===== src/rtl/fetch_stage.sv =====
// ---------------------------------------------------------------------------
// fetch_stage
//   Instruction-fetch stage feeding decode. Owns the fetch PC, absorbs the
//   one-cycle latency of the synchronous instruction memory, freezes the
//   presented instruction while decode stalls, and squashes the wrong-path
//   slot on a redirect. Any slot without a live instruction carries NOP so
//   the decoders downstream never see stale memory data.
//
// Ports
//   clk          in   rising-edge clock
//   rst_n        in   synchronous active-low reset
//   stall        in   decode cannot accept; hold PC and presented instruction
//   redirect     in   taken branch/jump; squash this slot, fetch redirect_pc
//   redirect_pc  in   redirect target (bits [1:0] ignored)
//   imem_en      out  IMEM read enable
//   imem_addr    out  IMEM word address
//   imem_rdata   in   IMEM data, one cycle after an enabled read
//   inst_d       out  instruction presented to decode
//   pc_d         out  PC of inst_d
//   valid_d      out  inst_d is architecturally live
//   fetch_count  out  number of instructions accepted by decode
// ---------------------------------------------------------------------------
module fetch_stage #(
    parameter logic [31:0] RESET_PC = 32'h0000_2000,
    parameter int          IMEM_AW  = 14,
    parameter logic [31:0] NOP      = 32'h0000_0013
) (
    input  logic               clk,
    input  logic               rst_n,
    input  logic               stall,
    input  logic               redirect,
    input  logic [31:0]        redirect_pc,
    output logic               imem_en,
    output logic [IMEM_AW-1:0] imem_addr,
    input  logic [31:0]        imem_rdata,
    output logic [31:0]        inst_d,
    output logic [31:0]        pc_d,
    output logic               valid_d,
    output logic [31:0]        fetch_count
);

    logic [31:0] pc_f_q,        pc_f_d;
    logic        pend_v_q,      pend_v_d;
    logic [31:0] pend_pc_q,     pend_pc_d;
    logic        hold_v_q,      hold_v_d;
    logic [31:0] hold_inst_q,   hold_inst_d;
    logic [31:0] fetch_count_q, fetch_count_d;

    logic [31:0] redir_pc_al;
    logic        accept;

    assign redir_pc_al = redirect_pc & ~32'h3;

    // Issue side: a redirect target goes to memory in the same cycle so the
    // penalty is a single squashed slot.
    assign imem_en   = (rst_n & ~stall) | redirect;
    assign imem_addr = redirect ? redir_pc_al[IMEM_AW+1:2] : pc_f_q[IMEM_AW+1:2];

    // Presentation mux. The held copy must win over live memory data because
    // the memory output is meaningless once reads stop during a stall.
    always_comb begin
        inst_d  = NOP;
        valid_d = 1'b0;
        if (redirect) begin
            inst_d  = NOP;
            valid_d = 1'b0;
        end else if (hold_v_q) begin
            inst_d  = hold_inst_q;
            valid_d = 1'b1;
        end else if (pend_v_q) begin
            inst_d  = imem_rdata;
            valid_d = 1'b1;
        end
    end

    assign pc_d        = pend_pc_q;
    assign fetch_count = fetch_count_q;
    assign accept      = valid_d & ~stall & ~redirect;

    always_comb begin
        pc_f_d        = pc_f_q;
        pend_v_d      = pend_v_q;
        pend_pc_d     = pend_pc_q;
        hold_v_d      = hold_v_q;
        hold_inst_d   = hold_inst_q;
        fetch_count_d = fetch_count_q + {31'd0, accept};

        if (redirect) begin
            pc_f_d    = redir_pc_al + 32'd4;
            pend_pc_d = redir_pc_al;
            pend_v_d  = 1'b1;
            hold_v_d  = 1'b0;
        end else if (stall) begin
            // Capture only on the first stall cycle: that is the single cycle
            // in which imem_rdata still carries the pending instruction.
            if (pend_v_q && !hold_v_q) begin
                hold_inst_d = imem_rdata;
                hold_v_d    = 1'b1;
            end
        end else begin
            // The held instruction (if any) is consumed this cycle, so the
            // next PC is issued immediately without a duplicate slot.
            pend_pc_d = pc_f_q;
            pend_v_d  = 1'b1;
            pc_f_d    = pc_f_q + 32'd4;
            hold_v_d  = 1'b0;
        end
    end

    always_ff @(posedge clk) begin
        if (!rst_n) begin
            pc_f_q        <= RESET_PC;
            pend_v_q      <= 1'b0;
            pend_pc_q     <= RESET_PC;
            hold_v_q      <= 1'b0;
            hold_inst_q   <= NOP;
            fetch_count_q <= 32'd0;
        end else begin
            pc_f_q        <= pc_f_d;
            pend_v_q      <= pend_v_d;
            pend_pc_q     <= pend_pc_d;
            hold_v_q      <= hold_v_d;
            hold_inst_q   <= hold_inst_d;
            fetch_count_q <= fetch_count_d;
        end
    end

endmodule


===== config.mk =====
export PLATFORM = ihp-sg13g2
export DESIGN_NAME = fetch_stage
export DESIGN_NICKNAME = d
export VERILOG_FILES = /design/src/rtl/fetch_stage.sv
export SDC_FILE = /design/constraint.sdc
export NUM_CORES = 1
export LEC_CHECK = 0
export BUFFER_PORTS_ARGS = -buffer_cell sg13g2_buf_2
export CAP_MARGIN = 20
export CORE_UTILIZATION = 61
export CTS_BUF_LIST = sg13g2_buf_4
export CTS_CLUSTER_DIAMETER = 150
export DETAILED_ROUTE_END_ITERATION = 16
export HOLD_SLACK_MARGIN = 0.08
export PLACE_DENSITY = 0.94
export SYNTH_ARGS = -nofsm -noshare
export SYNTH_HDL_FRONTEND = slang
export SYNTH_SLANG_ARGS = --single-unit

===== constraint.sdc =====
create_clock -name clk -period 2.4 [get_ports clk]
set_input_delay 0.36 -clock clk [delete_from_list [all_inputs] [get_ports clk]]
set_output_delay 0.36 -clock clk [all_outputs]
set_load 0.02 [all_outputs]

==> results of run 1 <==
[synthesized netlist by cell type]
master,count
inv_2,2
or3_1,1
mux2_2,3
a21oi_2,1
dlygate4sd2_1,1
nor2_1,122
nor3_2,1
mux2_1,36
o21ai_1,69
nor4_2,4
buf_4,8
a21oi_1,51
and2_1,17
nor3_1,43
or2_1,5
xnor2_1,25
nand3_1,38
nand4_1,19
and4_1,6
dfrbpq_1,126
nor2b_1,13
buf_1,66
buf_16,3
buf_2,6
tiehi,1
or4_2,2
and3_1,2
nor4_1,12
buf_8,7
a21o_1,4
inv_1,16
xor2_1,25
nand2_1,106
inv_4,1
tielo,1
nand3b_1,9
a22oi_1,31
nand2b_1,17
[per-layer routing]
metal / track usage, % / vias to the layer above / wire, µm
Metal1: - / 3734 / -
Metal2: 32.3 / 3436 / 16700
Metal3: 18.0 / 334 / 13400
Metal4: 0.144 / 2 / 1550
Metal5: 0 / - / 7
[flip-flops by register name, indices dropped and copies added (netlist names)]
signal / count
pend_v_q: 1
hold_v_q: 1
pc_f_q: 30
pc_d: 30
hold_inst_q: 32
fetch_count: 32
[per-stage QoR]
step | setup slack (ns) | hold WS (ns) | util (%)
2_1_floorplan | 0.758 | 0.274 | -
6_report | 0.334 | 0.155 | 75.7
4_1_cts | 0.339 | 0.139 | 75.7
3_5_place_dp | 0.306 | 0.299 | 72.5
3_3_place_gp | 0.365 | 0.286 | 72.5
5_1_grt | 0.169 | 0.126 | 75.7
[final cells by class]
type                       count  area (µm²)  share of cell area (%)
clock buffer                  49         711                    4.25
clock inverter                 2        10.9                  0.0651
inverter                      19         112                   0.673
multi-input combinational    662        6500                    38.9
sequential                   126        6170                    36.9
tie                          128         929                    5.55
timing repair buffer         270        2280                    13.6
[power groups by stage]
stage	logic [mW]	clock network [mW]	registers (mW)
6_report	0.483	1.34	2.97
5_1_grt	0.529	1.44	2.97
4_1_cts	0.474	1.34	2.97
3_5_place_dp	0.468	0	3.00
3_3_place_gp	0.455	0	2.99
2_1_floorplan	0.301	0	3.00
[worst max-delay path by stage]
stage                           endpoint  slack (ns)  depth (start not counted)
final                          inst_d[7]        0.33                          7
after global routing          inst_d[11]        0.17                          7
after CTS                      inst_d[7]        0.34                          7
after detailed placement      pc_f_q[19]        0.31                         11
after global placement    hold_inst_q[2]        0.36                         10
after floorplan               inst_d[10]        0.76                          8
[cell families (layout without fill, tap and decap cells)]
logic type,count (synthesis),after routing,synth area share (%)
xor+xnor,50,50,5.27
buf+inv,110,340,7.83
simple gates,417,417,26.0
compound gates,156,156,10.8
other cells,2,128,0.105
flops,126,126,44.8
mux,39,39,5.18
[critical path, cell delays in order (launching register included)]
cell and delay, ns:
dfrbpq_1 0.25, buf_1 0.20, buf_1 0.18, buf_1 0.18, buf_1 0.20, a22oi_1 0.11
nor2_1 0.08, buf_2 0.12
==> impl_metrics.toml, run 1 <==
[critical_path]
arrival_ns = 1.71
worst_setup_path_end_kind = "output port"
critPathLaunch = "hold_v_q"
r2r_cells = 7
worstPathRequired_ns = 2.04
crit_fanout = 8
start_kind = "flop"
critPathKind = "reg -> out"
timing.rr.end = "pc_f_q[29]"
r2r_slack_ns = 0.70
reg2reg_from = "pc_f_q[2]"

[final_layout]
final_common_cell = "buf_2"
drive_above_1_share_pct = 19.2
diodes = 0
fin_area_um2 = 16700
nets = 1324
layout_common_cells = "buf_2 (178), dfrbpq_1 (126), tiehi (126)"
fin_cells = 1256
area_growth_pct = 21.5
n_fill_cell = 901

[placed_design]
routabilityCongestion = 0.526
dp_cells = 1205
placed_cell_area_um2 = 16000
buffer_ports.inserted = 175
place_hpwl_um = 24000

[min_path]
whs_path_depth = 3
min_path_type = "in -> reg"
worstHoldStart = "imem_rdata[30]"
min_to = "hold_inst_q[30]"

[clocking]
h-tree-depth = 5
clk_latency_ns = 0.39
cts_resized = 0
tritoncts = "built"
cts_root_buf = "buf_4"
cts-buffers-inserted = 49
clk_pin_slew_worst_paths_ns = 0.04
cts_setup_buffers = 0
cts_sinks = 126
cts-hold-fix-buffers = 0
cts.path.max_buffers = 3

[pwr]
p_clk_share_pct = 27.9
seq_power_share_pct = 62.0
power.switching_uw = 930
internal_power_mw = 3.85
switching_share_pct = 19.4
comb_power_share_pct = 10.1
power.leakage_nw = 443
ir_drop_v = 0.00450
power_density_nw_per_um2 = 286
power_mw = 4.78

[synth]
yosysTopAreaCell = "dfrbpq_1"
synth_cells = 900
synth.avg_cell_area_um2 = 15.3
synth_top_area_share_pct = 44.8
synth_warnings = 1
synth_seq_cells = 126
synth_area_leaders = "dfrbpq_1 (45%), nor2_1 (6.4%), nand2_1 (5.6%)"
synth-seq-area-share_pct = 44.8
ys_types = 38
synthesis.area_um2 = 13800

[floorplan]
fp.coreArea_um2 = 22100
taps = 0
fp-row-count = 39
start_util_pct = 62.4
die_h_um = 185
io_pins = 180
die-area_um2 = 34300
die_w_um = 185

[timing]
drv_slew = 0
grt_setup_unrepaired = "no"
finalSetupViolations = 0
skew_ns = 0.0131
min_period_over_period_pct = 86.1
fmax_ghz = 0.484
fin_tns_setup_ns = 0
drv_fanout = 1
slew-limit-headroom_pct = 85.7
worst_pin_slew_ns = 0.358
finalHoldViolations = 0
min_period_ns = 2.07

[run]
maxCapViolCount = 0

[global_route]
overflow = 0
grtUsageTotal_pct = 12.2
grt_pass1_wl_um = 49000
grt_start_max_net_pins = 17
grt_pass1_vias = 7358
antenna_found_initial = 0

[drt]
via_per_inst = 5.98
avgRoutedWirePerCell_um = 25.2
drt_iter0_markers = 700
drt_first_pass_iters = 5
drt-total-wl_um = 31700
ant_nets = 0
vias = 7506
drc = 0

[outcome]
violations = "fanout limit"
status = "complete, but fails checks"
No activity file was read; power rests on OpenSTA's default activity.
==> run 2: changes to the inputs <==
--- a/config.mk
+++ b/config.mk
@@ -5,14 +5,15 @@
 export SDC_FILE = /design/constraint.sdc
 export NUM_CORES = 1
 export LEC_CHECK = 0
+export ABC_AREA = 1
 export BUFFER_PORTS_ARGS = -buffer_cell sg13g2_buf_2
 export CAP_MARGIN = 20
-export CORE_UTILIZATION = 61
+export CORE_UTILIZATION = 60
 export CTS_BUF_LIST = sg13g2_buf_4
 export CTS_CLUSTER_DIAMETER = 150
 export DETAILED_ROUTE_END_ITERATION = 16
 export HOLD_SLACK_MARGIN = 0.08
-export PLACE_DENSITY = 0.94
+export PLACE_DENSITY = 0.95
 export SYNTH_ARGS = -nofsm -noshare
 export SYNTH_HDL_FRONTEND = slang
 export SYNTH_SLANG_ARGS = --single-unit
==> run 2 against run 1 <==
Against the previous run:
- the flow still finishes with violations (fanout limit)
- setup slack lost 0.26 ns
- global-route usage shrank 0.74 points
- register-to-register slack lost 0.63 ns
- clock skew up 0.0021 ns
- wire length fell by 13%
- largest power group unchanged
- fmax down 11%
- power is 1.3% lower
==> impl_metrics.toml, run 2 <==
[outcome]
status = "complete, but fails checks"
violations = "fanout limit"

[pwr]
power_density_nw_per_um2 = 299
power.leakage_nw = 308
ir_drop_v = 0.00351

[synth]
synth_top_area_share_pct = 51.9
synth_cells = 825
synth_seq_cells = 126
netlist_top_cells_count = "dfrbpq_1 (126), inv_1 (125), nand2_1 (113)"
synthesis.area_um2 = 11900
synth_warnings = 1
synth_ff_type = "dfrbpq_1"
synth.avg_cell_area_um2 = 14.4
synth-seq-area-share_pct = 51.9
synth_area_leaders = "dfrbpq_1 (52%), o21ai_1 (7.4%), nand2_1 (6.9%)"
ys_types = 25
yosysTopAreaCell = "dfrbpq_1"
yosysMostFrequentCell = "dfrbpq_1"

[min_path]
min_path_type = "in -> reg"
whs_path_depth = 3

[final_layout]
nets = 1338
final_common_cell = "buf_2"
area_growth_pct = 32.8
diodes = 0
layout_common_cells = "buf_2 (184), buf_1 (144), inv_1 (127)"
drive_above_1_share_pct = 21.2
fin_area_um2 = 15800

[clocking]
tritoncts = "built"
h-tree-depth = 5
cts-hold-fix-buffers = 0
cts-buffers-inserted = 49
cts_root_buf = "buf_4"
cts_sinks = 126
clk_pin_slew_worst_paths_ns = 0.04
clk_latency_ns = 0.38
cts.path.max_buffers = 3

[drt]
vias = 6797
ant_nets = 0
drt_iter0_markers = 389
drt-total-wl_um = 27400
avgRoutedWirePerCell_um = 21.6
via_per_inst = 5.35
drc = 0
drt_first_pass_iters = 5

[critical_path]
worstPathRequired_ns = 2.65
critPathKind = "reg -> reg"
critPathLaunch = "pc_f_q[5]"
critPathBufInv = 5
crit_family = "simple AND/OR/NAND/NOR gates"
crit_cells = 18
start_kind = "flop"
timing.rr.end = "pc_f_q[27]"
r2r_slack_ns = 0.07
crit_fanout = 3
cp-endpoint = "pc_f_q[27]"
cpPeakStageDelay_ns = 0.19
path_cells = "inv_1, nor2_2, nor2b_1, buf_2, nor3_2, nand4_1, buf_2, nor3_2, nand4_1, nor3_2, nand4_1, nor3_2, nand4_1, nor3_2, buf_2, buf_1, xnor2_1, a21oi_1"
worst_setup_path_end_kind = "flop"
arrival_ns = 2.58
r2r_cells = 18
reg2reg_from = "pc_f_q[5]"
crit_slowest_cell = "nand4_1"
crit_top_cell = "nor3_2"

[global_route]
antenna_found_initial = 0
overflow = 0
grt_start_max_net_pins = 17
grt_pass1_wl_um = 41100
grtUsageTotal_pct = 11.5
grt_pass1_vias = 6412

[timing]
worst_pin_slew_ns = 0.294
fin_hold_ws_ns = 0.196
drv_slew = 0
finalSetupViolations = 0
fmax_ghz = 0.429
fin_tns_setup_ns = 0
skew_ns = 0.0152
finalHoldViolations = 0
slew-limit-headroom_pct = 88.3
min_period_over_period_pct = 97.1
min_period_ns = 2.33
drv_fanout = 1
grt_setup_unrepaired = "yes"

[floorplan]
start_util_pct = 62.4
die_w_um = 176
io_pins = 180
die-area_um2 = 30900
fp.coreArea_um2 = 19100
die_h_um = 176
fp-row-count = 36
taps = 0

[placed_design]
placed_cell_area_um2 = 14900
routabilityCongestion = 0.503
place_hpwl_um = 21100
buffer_ports.inserted = 175

[run]
maxCapViolCount = 0
run 2: cell types whose count changed in the layout (fill, tap and decap cells not counted), moves of 15 or more:
cell     before  now
xor2_1       25    0
o21ai_1      69   97
buf_1        92  144
mux2_1       36    0
nor2_1      122   77
and2_1       17    2
inv_1        18  127
xnor2_1      25    5
nand3_1      38   21
run 2: per-layer routing:
layer	GRT usage, %	share of wire, %	routed length [µm]	vias to the layer above
Metal2	30.9	54	14700	2967
Metal1	-	-	-	3539
Metal5	0	0	0	-
Metal3	16.5	40	10900	291
Metal4	0.248	6.4	1760	0
run 2: cell families after synthesis:
logic type      Yosys count  synth area share (%)
simple gates            315                  22.4
compound gates          191                  15.2
buf+inv                 186                  9.88
flops                   126                  51.9
xor+xnor                  5                 0.610
other cells               2                 0.122
run 2: cell type report:
cell class / instances / area [µm²]
flip-flops and latches: 126 / 6180
tie cells: 128 / 929
inverters: 126 / 691
multi-input cells: 511 / 4570
repair buffers: 328 / 2710
clock inverters: 2 / 10.9
fillers: 736 / 3270
clock buffers: 49 / 711
run 2: per-stage QoR:
step                setup WS, ns  utilization (%)  power, mW  instances
detailed placement        -0.174             77.9       3.43       1195
global placement          -0.117             77.9       3.41       1195
CTS                        0.121             81.7       4.72       1246
floorplan                0.00745                -       3.26        951
finish                    0.0697             82.8       4.72       1270
global route              -0.112             82.8       4.89       1270
run 2: worst register-to-register path: stages, from the launching register on:
cell,delay (ns)
dfrbpq_1,0.18
inv_1,0.06
nor2_2,0.07
nor2b_1,0.06
buf_2,0.09
nor3_2,0.12
nand4_1,0.12
buf_2,0.11
nor3_2,0.08
nand4_1,0.19
nor3_2,0.13
nand4_1,0.17
nor3_2,0.13
nand4_1,0.17
nor3_2,0.16
buf_2,0.11
buf_1,0.07
xnor2_1,0.09
a21oi_1,0.08
run 2: report_power, final:
group	internal, mW	total [mW]	switching, mW
Sequential	2.95	2.98	0.0323
Clock	0.745	1.30	0.558
Combinational	0.156	0.443	0.287
run 2: worst min-delay path by stage:
stage / endpoint / from / slack (ns)
5_1_grt: hold_inst_q[16] / imem_rdata[16] / 0.16
3_5_place_dp: hold_inst_q[8] / hold_inst_q[8] / 0.28
3_3_place_gp: hold_inst_q[8] / hold_inst_q[8] / 0.28
4_1_cts: hold_inst_q[16] / imem_rdata[16] / 0.18
6_report: hold_inst_q[16] / imem_rdata[16] / 0.20
2_1_floorplan: hold_inst_q[20] / hold_inst_q[20] / 0.27
run 2: repair_timing:
action | in CTS | in global routing
setup buffers | 0 | 24
gates resized for setup | 0 | 10
endpoints found under the setup margin | 0 | 15
endpoints found under the hold margin | 0 | 0
==> run 3: changes to the inputs <==
--- a/config.mk
+++ b/config.mk
@@ -14,6 +14,7 @@
 export DETAILED_ROUTE_END_ITERATION = 16
 export HOLD_SLACK_MARGIN = 0.08
 export PLACE_DENSITY = 0.95
+export REMOVE_ABC_BUFFERS = 1
 export SYNTH_ARGS = -nofsm -noshare
 export SYNTH_HDL_FRONTEND = slang
 export SYNTH_SLANG_ARGS = --single-unit
==> run 3 against run 2 <==
Against the previous run:
- the run ends with fanout limit, setup timing unresolved
- clock skew increased by 0.0081 ns
- die area unchanged
- via count increased by 8.0%
- sequential share of layout area down 0.69 points
- power is 1.0% higher
- wire length rose by 16%
==> impl_metrics.toml, run 3 (synthesis results as in run 2) <==
[critical_path]
critPathKind = "reg -> reg"
arrival_ns = 2.86
worst_setup_path_end_kind = "flop"
start_kind = "flop"
worstPathRequired_ns = 2.65
crit_fanout = 3

[clocking]
h-tree-depth = 5
cts-buffers-inserted = 49
cts_sinks = 126
cts_root_buf = "buf_4"
clk_latency_ns = 0.39
clk_pin_slew_worst_paths_ns = 0.04
tritoncts = "built"
cts.path.max_buffers = 3
cts-hold-fix-buffers = 0

[drt]
drc = 0
via_per_inst = 5.65
drt_first_pass_iters = 5
ant_nets = 0
drt-total-wl_um = 31900
drt_iter0_markers = 623
vias = 7343
avgRoutedWirePerCell_um = 24.5

[global_route]
grt_pass1_vias = 6613
antenna_found_initial = 0
grt_pass1_wl_um = 42300
overflow = 0
grtUsageTotal_pct = 11.8
grt_start_max_net_pins = 17

[timing]
slew-limit-headroom_pct = 85.0
min_period_over_period_pct = 109
skew_ns = 0.0233
min_period_ns = 2.61
finalSetupViolations = 10
finalHoldViolations = 0
grt_setup_unrepaired = "yes"
fin_ws_ns = -0.208
worst_pin_slew_ns = 0.377
drv_fanout = 1
drv_slew = 0
fmax_ghz = 0.383

[final_layout]
final_common_cell = "buf_2"
area_growth_pct = 35.2
post-route-util_pct = 84.3
diodes = 0
n_fill_cell = 626
layout_common_cells = "buf_2 (189), buf_1 (167), tiehi (126)"
multiInputGateArea_um2 = 4610
drive_above_1_share_pct = 22.0
nets = 1367
ff_latch_area_um2 = 6180

[floorplan]
start_util_pct = 62.4
fp.coreArea_um2 = 19100
die-area_um2 = 30900
taps = 0
die_h_um = 176
die_w_um = 176
io_pins = 180
fp-row-count = 36

[outcome]
status = "complete, but fails checks"
violations = "fanout limit, setup timing"

[placed_design]
routabilityCongestion = 0.526
place_hpwl_um = 21000
dp_slack_ns = -0.227
buffer_ports.inserted = 175

[pwr]
power.leakage_nw = 311
ir_drop_v = 0.00446
power_density_nw_per_um2 = 297

[min_path]
min_path_type = "in -> reg"

[run]
maxCapViolCount = 0
## run 3: cell types whose count changed in the layout (fill, tap and decap cells not counted), sizes merged
cell,before,now
buf,377,406
## run 3: worst max-delay path: stages (launching register included)
cell,delay (ns)
dfrbpq_2,0.19
nor2_2,0.05
nor3_2,0.10
nand2_2,0.09
nor2b_2,0.07
nand2_2,0.07
nor2b_2,0.09
nand2_2,0.08
nor2b_2,0.07
nand3_1,0.12
nor3_2,0.13
nand2_2,0.09
nor2b_2,0.08
nand2_2,0.08
nor3_1,0.16
nand4_1,0.13
nor2_1,0.11
nand4_1,0.22
nor3_1,0.24
nand2_1,0.11
xnor2_1,0.11
nor2_1,0.08
## run 3: timing repair
action	CTS	global route
resized for setup	0	20
setup buffers	0	55
endpoints found under the setup margin	0	17
## run 3: final timing paths
check / to / startpoint / cells after the start / slack (ns)
max: fetch_count[31] / pend_v_q / 21 / -0.21
max reg2reg: fetch_count[31] / pend_v_q / 21 / -0.21
min reg2reg: pc_d[8] / pc_d[8] / 2 / 0.29
min: hold_inst_q[12] / imem_rdata[12] / 3 / 0.19
## run 3: layout make-up
type	instances	share of cell area (%)
clock inverter	2	0.0677
sequential	126	38.4
clock buffer	49	4.42
multi-input combinational	511	28.7
inverter	126	4.32
tie	128	5.78
timing repair buffer	357	18.3
## run 3: report_power, final
part / switching, mW / internal [mW]
Clock: 0.596 / 0.746
Combinational: 0.293 / 0.160
Sequential: 0.0328 / 2.94
Total: 0.922 / 3.85
## run 3: per-layer routing
layer   part of all wire [%]  GRT usage [%]  wire [µm]  vias up
Metal1                     -              -          -     3585
Metal4                   9.3          0.643       2980        6
Metal2                    53           31.5      17000     3300
Metal3                    37           16.7      11900      452
Metal5                 0.066              0         21        -
## run 3: through the flow
stage / cell area, µm² / instances / hold WS (ns) / TNS [ns] / power (mW)
6_report: 16100 / 1299 / 0.188 / -0.932 / 4.77
5_1_grt: 16100 / 1299 / 0.157 / -3.17 / 4.93
3_3_place_gp: 14900 / 1193 / 0.275 / -1.03 / 3.42
2_1_floorplan: 12300 / 891 / 0.265 / -15.49 / 3.22
4_1_cts: 15600 / 1244 / 0.177 / 0 / 4.72
3_5_place_dp: 14900 / 1193 / 0.281 / -2.28 / 3.43
